`config.mk`:
```
export PLATFORM = asap7
export DESIGN_NAME = alu_issue_sequencer
export DESIGN_NICKNAME = d
export VERILOG_FILES = /design/src/rtl/alu_issue_sequencer.sv
export SDC_FILE = /design/constraint.sdc
export NUM_CORES = 1
export LEC_CHECK = 0
export BUFFER_PORTS_ARGS = -buffer_cell BUFx2_ASAP7_75t_R
export CAP_MARGIN = 5
export CORE_MARGIN = 1
export CORE_UTILIZATION = 29
export CORNER = TC
export DETAILED_ROUTE_END_ITERATION = 8
export SYNTH_ARGS = -nofsm -noshare
export SYNTH_HDL_FRONTEND = slang
export SYNTH_SLANG_ARGS = --single-unit
```
`constraint.sdc`:
```
# times in ps, capacitances in fF
create_clock -name clk -period 540 [get_ports clk]
set_input_delay 27 -clock clk [delete_from_list [all_inputs] [get_ports clk]]
set_output_delay 27 -clock clk [all_outputs]
set_load 10 [all_outputs]
```
`src/rtl/alu_issue_sequencer.sv`:
```
// Issue sequencer in front of the 8-bit combinational ALU: accepts one instruction per
// handshake, reads operands from an 8-entry register file, captures the ALU result and writes it back.
package alu_issue_sequencer_pkg;

  typedef enum logic [1:0] {
    IDLE = 2'd0,
    EXEC = 2'd1,
    WB   = 2'd2
  } state_t;

  typedef struct packed {
    logic       li;
    logic [2:0] op;
    logic [2:0] rd;
    logic [2:0] ra;
    logic [2:0] rb;
    logic [2:0] lo;
  } instr_t;

endpackage

module alu_issue_sequencer
  import alu_issue_sequencer_pkg::*;
#(
  parameter int unsigned DW = 8,
  parameter int unsigned AW = 3
) (
  input  logic          clk,
  input  logic          reset,
  input  logic          instr_valid,
  output logic          instr_ready,
  input  logic [15:0]   instr,
  output logic [DW-1:0] alu_in1,
  output logic [DW-1:0] alu_in2,
  output logic [2:0]    alu_sel,
  input  logic [DW-1:0] alu_out,
  input  logic          alu_z,
  output logic          z_flag,
  output logic          done,
  input  logic [AW-1:0] dbg_addr,
  output logic [DW-1:0] dbg_data
);

  localparam int unsigned NREG = 2 ** AW;

  state_t        state;
  state_t        state_nxt;
  instr_t        ir;
  instr_t        instr_f;
  logic [7:0]    ir_imm;
  logic [DW-1:0] rf [NREG];
  logic [DW-1:0] res;
  logic          res_z;
  logic          accept_c;

  assign instr_f  = instr_t'(instr);
  // The immediate shares bits [7:0] with the ra/rb fields.
  assign ir_imm   = {ir.ra[1:0], ir.rb, ir.lo};
  assign dbg_data = rf[dbg_addr];

  // State register.
  always_ff @(posedge clk) begin
    if (reset) begin
      state <= IDLE;
    end else begin
      state <= state_nxt;
    end
  end

  // Next-state and handshake decode.
  always_comb begin
    state_nxt   = state;
    instr_ready = 1'b0;
    accept_c    = 1'b0;
    case (state)
      IDLE: begin
        instr_ready = !reset;
        accept_c    = instr_valid && !reset;
        if (accept_c) begin
          state_nxt = instr_f.li ? WB : EXEC;
        end
      end
      EXEC:    state_nxt = WB;
      WB:      state_nxt = IDLE;
      default: state_nxt = IDLE;
    endcase
  end

  // Datapath: ALU drive is loaded on the way into EXEC so it is only non-zero during EXEC.
  always_ff @(posedge clk) begin
    if (reset) begin
      ir      <= '0;
      res     <= '0;
      res_z   <= 1'b0;
      z_flag  <= 1'b0;
      done    <= 1'b0;
      alu_in1 <= '0;
      alu_in2 <= '0;
      alu_sel <= '0;
      for (int i = 0; i < NREG; i++) begin
        rf[i] <= '0;
      end
    end else begin
      done    <= (state_nxt == WB);
      alu_in1 <= '0;
      alu_in2 <= '0;
      alu_sel <= '0;
      if (accept_c) begin
        ir <= instr_f;
      end
      if (state_nxt == EXEC) begin
        alu_in1 <= rf[AW'(instr_f.ra)];
        alu_in2 <= rf[AW'(instr_f.rb)];
        alu_sel <= instr_f.op;
      end
      if (state == EXEC) begin
        res   <= alu_out;
        res_z <= alu_z;
      end
      if (state == WB) begin
        if (ir.li) begin
          rf[AW'(ir.rd)] <= DW'(ir_imm);
        end else begin
          rf[AW'(ir.rd)] <= res;
          z_flag         <= res_z;
        end
      end
    end
  end

endmodule

```
# Word level (Yosys, flattened, before mapping)
# Memory sizes are Yosys's and may differ from the RTL's. A register that Yosys moved wholly into a read port is not among the register bits.
# Cells that the tools add are included.
[word_totals] reg_bits=28 ramBits=64 latch_bits=0 wordCells=44 rom_bits=0 n_memories=1
[mem_list] name="rf" depth=8 word_bits=8 rd=3 rd_ports_with_merged_regs=2 write_ports=8 line="51" text="logic [DW-1:0] rf [NREG];"
[classes] reduce_logical=6 n_lt_le_gt_ge=0 bitwise_logic=3 n_mux=19 n_mul=0 addsub=0 div_mod_pow=0 shifts=0 n_eq_ne=4
[op_table] operator="8-bit 2-to-1 mux" n=2
[op_table] operator="1-bit 2-to-1 mux" n=13
[op_table] operator="8-bit OR reduction" n=1
[op_table] operator="2-bit by 1-bit == test with 1-bit output (second input constant)" n=2
[op_table] operator="2-bit == test (second input constant)" n=2
[op_table] operator="2-bit 2-to-1 mux" n=2
[op_table] operator="2-bit one-hot mux with 2 select lines" n=1
[op_table] operator="3-bit 2-to-1 mux" n=1
[op_table] operator="2-bit zero test" n=1
[op_table] operator="1-bit NOT" n=2
[op_table] operator="2-bit AND reduction" n=1
[op_table] operator="2-bit OR reduction" n=1
[op_table] operator="1-bit logical AND" n=1
[op_table] operator="1-bit zero test" n=1
[op_table] operator="1-bit bitwise OR" n=1

# Logic depth before layout (Yosys ltp)
# Gate-level depths: netlist of the first run.
[depth] ltp_word=7 mapped_depth=7 mapped_depth_nobuf=4

# Worst setup path before layout of the first run
# Ideal clock, no wire load.
[synth_path] path_kind="flip-flop to flip-flop" from="register state[0]" to="register ir[9] (netlist name)" t_arrival_ps=232.8 period_less_slack_ps=252.9 required_ps=519.9 path_buffers=2 path_stages_with_launch=7 setup_time_ps=20.1 setup_slack_ps=287.1 path_cell_list="DFFHQNx1 -> INVx1 -> OR4x1 -> BUFx3 -> BUFx3 -> NAND2x1 -> OA211x2"
[synth_via] elab_chain_len=2
[synth_rtl] element="start, declared" line="46" text="state_t state;"
[synth_rtl] element="start signal, assigned" line="66" text="state <= state_nxt;"
[synth_rtl] element="2-bit zero test" line="75" text="case (state)"
[synth_rtl] element="1-bit 2-to-1 mux" line="75"
[synth_rtl] element="end signal, assigned" line="109" text="ir <= instr_f;"
[synth_rtl] element="end, declared" line="48" text="instr_t ir;"
# No other way between the ends.
# A chain may end at the register's enable or synchronous reset.

# Worst setup path in the final report of the first run
[layout_path] from="input dbg_addr[1]" to="output dbg_data[6]"
[layout_via] elab_chain_len=1
[layout_rtl] element="start, declared" line="40" text="input logic [AW-1:0] dbg_addr,"
[layout_rtl] element="memory read 8 x 8 bit"
[layout_rtl] element="end, declared" line="41" text="output logic [DW-1:0] dbg_data"
# No other way between the ends.

==> impl_metrics.json, run 1 <==
{
  "synthToLayoutAreaGrowth_pct": 9.889,
  "rsz0062_at_grt": "false",
  "viasPerCell": 7.446,
  "insertion_delay_ps": 74,
  "total_power_mw": 0.4947,
  "hold_viol": 0,
  "cap_viol_max_count": 0,
  "root_buffer": "BUFx4",
  "min_period_over_period_pct": 65.93,
  "seq_power_share_pct": 49.9,
  "synth.avg_cell_area_um2": 0.1222,
  "cts_tree": "built",
  "port_buffers": 60,
  "h-tree-depth": 3,
  "vias": 6962,
  "layout_common_cells": "107 x DFFHQNx1, 105 x BUFx2, 90 x INVx1, 77 x OA211x2, 72 x AO21x1",
  "globalRouteTotalUtil_pct": 7.094,
  "die_area_um2": 387.4,
  "drt-initial-drc-count": 238,
  "p_comb_share_pct": 20.6,
  "rows": 65,
  "worstSetupPathType": "in2out",
  "layout-drive-gt1-share_pct": 40.50,
  "slew_viol_final": 0,
  "cts_max_path_buffers": 2,
  "yosysWarnings": 1,
  "multi_input_area_um2": 49.88,
  "synth-compound-area-share_pct": 37.22,
  "fp.coreArea_um2": 309.0,
  "synth_comb_area_leader": "compound AO/OA/AOI/OAI gates",
  "diodes": 0,
  "finalSetupTns_ps": 0,
  "grt_remaining_overflow": 0,
  "highest_layer": "M5",
  "clk_pin_slew_ps": 41,
  "arrival_ps": 329,
  "syn-num-nets": 773,
  "wl_m3_um": 1006,
  "crit_buf_inv": 3,
  "maxSlewHeadroom_pct": 27.46,
  "switchingPower_mw": 0.1683,
  "cpPeakStageDelay_ps": 77,
  "synth.cell_area_um2": 90.67,
  "netlist_instances": 742,
  "crit_family": "buffers and inverters",
  "dr_wl_m4_um": 238,
  "ant_nets": 0,
  "synthXorXnorAreaFrac_pct": 0,
  "tightest_slew_ps": 232.1,
  "ys_seq_area_share_pct": 34.41,
  "dr.pass1.iters": 4,
  "dpl_cell_area_um2": 93.68,
  "io_pins": 61,
  "yosysUniqueCellTypes": 28,
  "cts_setup_buffers": 0,
  "finalWirelength_um": 2278,
  "synth-seq-cells": 107,
  "yosys.area_share.simple_pct": 17.78,
  "p_leak_nw": 88.76,
  "switching_share_pct": 34.03,
  "gp_congestion": 0.5778,
  "end_kind": "output pin",
  "nets": 831,
  "cts_sinks": 107,
  "cp_common_cell": "BUFx2",
  "final_cell_area_um2": 99.64,
  "start_kind": "input port",
  "ir_worst_vdd_v": 0.001735,
  "path_cells": "BUFx2 -> INVx1 -> OA211x2 -> OR3x1 -> OA21x2 -> BUFx2",
  "start_util_pct": 29.35,
  "skew_ps": 8.078,
  "first_global_vias": 5977,
  "grt_pass1_wl_um": 3444,
  "critPathRequiredTime_ps": 513,
  "fmax_mhz": 2809,
  "wl_per_cell_um": 2.436,
  "internal_power_mw": 0.3263,
  "period_minus_slack_ps": 356.0,
  "grt_max_degree": 45,
  "drcViolationCount": 0,
  "final-setup-viol-count": 0,
  "hold_class": "in2reg",
  "status": "complete, no violations",
  "yosys.area_share.adder_pct": 0,
  "fp.dieW_um": 19.68,
  "route.layer.m2.wl_um": 1012,
  "fillCellCount": 1416,
  "cts_resized": 0,
  "numCtsBuffers": 9,
  "dp_hpwl_um": 1565,
  "clkPwrFrac_pct": 29.4,
  "crit_slowest_cell": "BUFx2",
  "hold_ws_ps": 11.31,
  "crit_fanout": 41,
  "regArea_um2": 31.20,
  "die_h_um": 19.68,
  "p_per_area_nw_per_um2": 4964,
  "layout_commonest_cell": "DFFHQNx1"
}
-- registers in the layout (all words and copies together) (netlist names) --
| signal | cells |
|---|---|
| ir | 12 |
| alu_in2 | 8 |
| alu_sel | 3 |
| res | 8 |
| rf | 64 |
| alu_in1 | 8 |
| res_z | 1 |
| z_flag | 1 |
| state | 2 |
-- per-stage QoR --
step                      util (%)  instances  setup slack [ps]
after floorplan                  -        742             287.1
after global placement       30.32        874             183.7
after detailed placement     30.32        874             188.0
after CTS                    32.16        931             188.0
after global routing         32.25        935             178.0
final                        32.25        935             184.0
-- worst register-to-register path: stages (launching register included) --
cell,delay (ps)
DFFHQNx1,105
INVx1,47
OR4x1,78
AOI21x1,60
OA21x2,40
-- synth_stat cells, drive strengths merged --
master  number  share of area (%)
AO32        32                4.1
OR2          1              0.096
OR3          8               0.77
OR4          2               0.23
AND5         9                1.4
OA211       77                9.9
AND2        54                5.2
AOI211       1               0.19
OA21        65                7.3
BUF         63                6.2
AO21        72                6.9
OAI21       40                5.1
NOR3         8                1.4
DFFHQN     107                 34
AOI22       16                2.6
AND3         2               0.19
NOR2        13                1.3
NAND2       66                6.4
OR5          3               0.39
AND4         4               0.45
AOI21        8                1.0
INV         91                4.4
-- area by class of cell --
| cell class | count | share of cell area (%) |
|---|---|---|
| Multi-Input combinational cell | 481 | 50.06 |
| Sequential cell | 107 | 31.31 |
| Timing Repair Buffer | 110 | 8.121 |
| Inverter | 91 | 4.009 |
| Tap cell | 130 | 3.805 |
| Clock inverter | 7 | 1.771 |
| Clock buffer | 9 | 0.9219 |
-- cell families after synthesis --
family,after synthesis
buf+inv,154
flops,107
simple gates,170
compound gates,311
-- path summary, 6_finish.rpt --
path | slack (ps) | startpoint | to | cells past startpoint
hold reg to reg | 72 | rf[6][6] | rf[6][6] | 2
setup reg to reg | 196 | state[0] | rf[6][5] | 4
setup / recovery | 184 | dbg_addr[1] | dbg_data[6] | 6
hold / removal | 11 | instr[0] | ir[0] | 4
-- repair_timing --
action	CTS	global route
endpoints found under the setup margin	0	0
endpoints found under the hold margin	21	4
hold buffers	41	4
-- routing by layer --
layer,vias to the layer above,GRT usage [%]
M6,0,0
M1,2726,-
M2,3799,18.70
M4,22,2.437
M5,0,0.8556
M7,-,0
M3,415,12.65
-- power by group through the flow --
| stage | clock (mW) | combinational, mW | sequential [mW] |
|---|---|---|---|
| final | 0.146 | 0.102 | 0.247 |
| after global routing | 0.154 | 0.107 | 0.247 |
| after CTS | 0.147 | 0.101 | 0.247 |
| after detailed placement | 0 | 0.0962 | 0.258 |
| after global placement | 0 | 0.0963 | 0.258 |
| after floorplan | 0 | 0.0826 | 0.256 |
(Power assumes the default switching activity.)
==> run 2: changes to the inputs <==
- clock period: 540 -> 330 ps (I/O delays scaled with it)
==> impl_metrics.json, run 2 (synthesis gave the netlist of run 1 again) <==
{
  "status": "complete, no violations",
  "p_per_area_nw_per_um2": 7848,
  "synthToLayoutAreaGrowth_pct": 12.08,
  "grt_remaining_overflow": 0,
  "min_period_over_period_pct": 94.23,
  "nets": 852,
  "finalWirelength_um": 2261,
  "grt_pass1_wl_um": 3461,
  "fp.dieW_um": 19.68,
  "min_to": "state[0]",
  "hold_viol": 0,
  "cap_viol_max_count": 0,
  "start_util_pct": 29.35,
  "diodes": 0,
  "cts_tree": "built",
  "critPathRequiredTime_ps": 314,
  "cts_hold_buf": 42,
  "vias": 7040,
  "gp_congestion": 0.5628,
  "rsz0062_at_grt": "false",
  "dp_hpwl_um": 1619,
  "clk_pin_slew_ps": 37,
  "finalSetupTns_ps": 0,
  "insertion_delay_ps": 71,
  "rr_worst_depth": 5,
  "layout_common_cells": "113 x BUFx2, 107 x DFFHQNx1, 90 x INVx1, 77 x OA211x2, 72 x AO21x1",
  "fillCellCount": 1441,
  "cts_sinks": 107,
  "die_h_um": 19.68,
  "rrSetupSlack_ps": 46,
  "p_leak_nw": 91.15,
  "end_kind": "output pin",
  "cts_resized": 0,
  "hold_class": "in2reg",
  "r2r_start": "state[1]",
  "viasPerCell": 7.364,
  "hold_ws_ps": 5.190,
  "largest_reg_flops": 64,
  "port_buffers": 60,
  "fmax_mhz": 3216,
  "hold_depth": 4,
  "regArea_um2": 31.20,
  "grt_max_degree": 43,
  "ir_worst_vdd_v": 0.002380,
  "skew_ps": 6.040,
  "h-tree-depth": 3,
  "min_from": "instr_valid",
  "reg_top3": "rf: 64 flops, ir: 12 flops",
  "worstSetupPathType": "reg2out",
  "ant_nets": 0,
  "numCtsBuffers": 9,
  "final-setup-viol-count": 0,
  "cts_max_path_buffers": 2,
  "drt-initial-drc-count": 307,
  "dr.pass1.iters": 4,
  "final_util_pct": 32.89,
  "layout-drive-gt1-share_pct": 42.01,
  "tightest_slew_ps": 188.6,
  "multi_input_area_um2": 49.88,
  "start_kind": "flip-flop",
  "layout_commonest_cell": "BUFx2",
  "first_global_vias": 6152,
  "arrival_ps": 294,
  "globalRouteTotalUtil_pct": 7.081,
  "fp.coreArea_um2": 309.0,
  "rows": 65,
  "period_minus_slack_ps": 311.0,
  "die_area_um2": 387.4,
  "root_buffer": "BUFx4",
  "rr_endpoint": "alu_sel[1]",
  "maxSlewHeadroom_pct": 41.06,
  "slew_viol_final": 0,
  "io_pins": 61,
  "crit_fanout": 4,
  "regMostFlops": "rf",
  "wl_per_cell_um": 2.365,
  "drcViolationCount": 0,
  "cts_setup_buffers": 0
}
run 2: changes by cell type in the layout (fill, tap and decap cells not counted), moves of 2 or more:
cell / delta
BUFx3: +12
CKINVDCx10: -2
CKINVDCx6p67: +2
BUFx2: +8
run 2: final cells by class:
type / instances / share of cell area [%]
Multi-Input combinational cell: 481 / 49.08
Inverter: 91 / 3.931
Clock buffer: 9 / 0.9039
Tap cell: 130 / 3.730
Timing Repair Buffer: 131 / 9.713
Clock inverter: 7 / 1.937
Sequential cell: 107 / 30.70
run 2: metrics by stage:
stage | instances | worst slack, ps | power (mW) | instance area [µm²]
5_1_grt | 956 | 6.695 | 0.8207 | 101.6
4_1_cts | 945 | 16.92 | 0.7985 | 100.8
3_3_place_gp | 887 | 57.89 | 0.5794 | 94.87
3_5_place_dp | 887 | 52.75 | 0.5798 | 94.87
6_report | 956 | 19.04 | 0.7976 | 101.6
2_1_floorplan | 742 | 77.12 | 0.5542 | 90.67
run 2: worst max path at each step:
stage	from	endpoint	slack (ps)	cells past startpoint
after CTS	rf[7][4]	dbg_data[4]	17	5
final	rf[7][4]	dbg_data[4]	19	5
after global placement	state[1]	state[1]	58	5
after floorplan	state[0]	ir[9]	77	6
after global routing	rf[7][1]	dbg_data[1]	7	5
after detailed placement	state[1]	ir[9]	53	5
run 2: routing by layer:
layer  wire length (µm)  vias to the layer above  GRT usage [%]
M1                    -                     2768              -
M2                 1060                     3859          19.46
M3                  982                      387          12.27
M4                  191                       26          1.800
M5                   27                        0          1.099
M6                    0                        0              0
M7                    0                        -              0
run 2: critical path: stages (launching register included):
cell      delay, ps
DFFHQNx1         81
NAND2x1          13
OA211x2          39
OR3x1            32
OA21x2           20
BUFx2            35
run 2: report_power, final:
group | switching, mW | total (mW) | internal (mW)
Clock | 0.157 | 0.225 | 0.0682
Combinational | 0.0982 | 0.169 | 0.0708
Sequential | 0.00907 | 0.404 | 0.395
==> run 3: changes to the inputs <==
- CTS_BUF_LIST: default -> BUFx16f_ASAP7_75t_R
==> impl_metrics.json, run 3 (synthesis gave the netlist of run 1 again) <==
{
  "dp_hpwl_um": 1619,
  "globalRouteTotalUtil_pct": 7.038,
  "place_ws_ps": 52.75,
  "diodes": 0,
  "die_h_um": 19.68,
  "nets": 817,
  "ir_worst_vdd_v": 0.004240,
  "fmax_mhz": 3472,
  "p_leak_nw": 92.13,
  "finalWorstSetupSlack_ps": 42.02,
  "grt_remaining_overflow": 0,
  "layout_common_cells": "107 x DFFHQNx1, 90 x INVx1, 78 x BUFx2, 77 x OA211x2, 72 x AO21x1",
  "rows": 65,
  "drt-initial-drc-count": 265,
  "layout-drive-gt1-share_pct": 39.44,
  "viasPerCell": 7.485,
  "root_buffer": "BUFx16f",
  "finalWirelength_um": 2245,
  "numCtsBuffers": 9,
  "internal_power_mw": 0.6713,
  "dp_cells": 887,
  "switching_share_pct": 29.76,
  "crit_buf_inv": 1,
  "reg_top3": "rf: 64 flops, ir: 12 flops",
  "cts_sinks": 107,
  "clkPwrFrac_pct": 40.2,
  "die_area_um2": 387.4,
  "wl_per_cell_um": 2.438,
  "hold_ws_ps": 2.415,
  "grt_max_degree": 43,
  "start_util_pct": 29.35,
  "slew_viol_final": 0,
  "switchingPower_mw": 0.2845,
  "ant_nets": 0,
  "path_cells": "NAND2x1 -> OA211x2 -> OR3x1 -> OA21x2 -> BUFx2",
  "vias": 6894,
  "rsz0062_at_grt": "false",
  "fillCellCount": 1437,
  "end_kind": "output pin",
  "regMostFlops": "rf",
  "cts_resized": 0,
  "status": "complete, no violations",
  "layout_commonest_cell": "DFFHQNx1",
  "cpPeakStageDelay_ps": 76,
  "drcViolationCount": 0,
  "cts_tree": "built",
  "grt_pass1_wl_um": 3436,
  "crit_family": "flip-flops",
  "critPathRequiredTime_ps": 314,
  "period_minus_slack_ps": 288.0,
  "rrSetupSlack_ps": 51,
  "maxSlewHeadroom_pct": 40.51,
  "port_buffers": 60,
  "largest_reg_flops": 64,
  "cap_viol_max_count": 0,
  "final-setup-viol-count": 0,
  "p_per_area_nw_per_um2": 9460,
  "instances_no_fill": 921,
  "seq_power_share_pct": 42.8,
  "insertion_delay_ps": 52,
  "fp.dieW_um": 19.68,
  "p_comb_share_pct": 17.0,
  "cts_max_path_buffers": 2,
  "finalSetupTns_ps": 0,
  "dr.pass1.iters": 4,
  "first_global_vias": 6026,
  "hold_viol": 0,
  "hold_class": "in2reg",
  "min_period_over_period_pct": 87.27,
  "gp_congestion": 0.5628,
  "arrival_ps": 271,
  "synthToLayoutAreaGrowth_pct": 11.43,
  "crit_fanout": 4,
  "io_pins": 61,
  "crit_slowest_cell": "DFFHQNx1",
  "fp.coreArea_um2": 309.0,
  "clk_pin_slew_ps": 18,
  "h-tree-depth": 3,
  "tightest_slew_ps": 190.4,
  "skew_ps": 5.927,
  "worstSetupPathType": "reg2out",
  "start_kind": "flip-flop"
}
## run 3: changes by cell type in the layout (fill, tap and decap cells not counted)
cell / before / now
BUFx2: 113 / 78
BUFx16f: 0 / 9
BUFx4: 9 / 0
## run 3: power groups by stage
| stage | Clock [mW] | Sequential (mW) | Combinational (mW) |
|---|---|---|---|
| finish | 0.384 | 0.409 | 0.162 |
| global route | 0.400 | 0.409 | 0.170 |
| CTS | 0.387 | 0.410 | 0.162 |
| detailed placement | 0 | 0.421 | 0.159 |
| global placement | 0 | 0.421 | 0.158 |
| floorplan | 0 | 0.419 | 0.135 |
## run 3: stage by stage
stage          util [%]  cell area [µm²]  total power, mW
3_3_place_gp      30.71            94.87           0.5794
3_5_place_dp      30.71            94.87           0.5798
5_1_grt           32.70            101.0           0.9783
4_1_cts           32.70            101.0           0.9596
6_report          32.70            101.0           0.9559
2_1_floorplan         -            90.67           0.5542
## run 3: final cells by class
cell class                 count  area, µm²  area share (%)
multi-input combinational    481      49.88           49.37
sequential                   107      31.20           30.88
timing repair buffer          96      7.319           7.244
inverter                      91      3.995           3.954
clock buffer                   9      2.887           2.857
clock inverter                 7      1.968           1.948
tap                          130      3.791           3.752
## run 3: worst reg2reg max path, delay by kind of cell, from the launching register on
| family | cells | stage delay, ps |
|---|---|---|
| buffers and inverters | 2 | 83 |
| and+or+nand+nor | 2 | 80 |
| DFF | 1 | 74 |
| AOI/OAI and AO/OA | 1 | 29 |
## run 3: final timing paths
path                            depth (start not counted)           to      start
worst max-delay path                                    5  dbg_data[4]   rf[7][4]
worst min register to register                          2     rf[6][6]   rf[6][6]
worst min-delay path                                    3   alu_sel[1]  instr[13]
worst max register to register                          5        ir[9]   state[1]
## run 3: layer usage
metal	global-route usage (%)	wire [µm]	vias to the layer above
M5	1.088	27	0
M7	0	0	-
M3	12.08	964	376
M2	19.53	1064	3796
M6	0	0	0
M4	1.729	189	24
M1	-	-	2698
## run 3: repair_timing
| action | in CTS | in global routing |
|---|---|---|
| setup buffers | 0 | 0 |
| hold buffers | 18 | 0 |
| hold endpoints to repair | 18 | 0 |
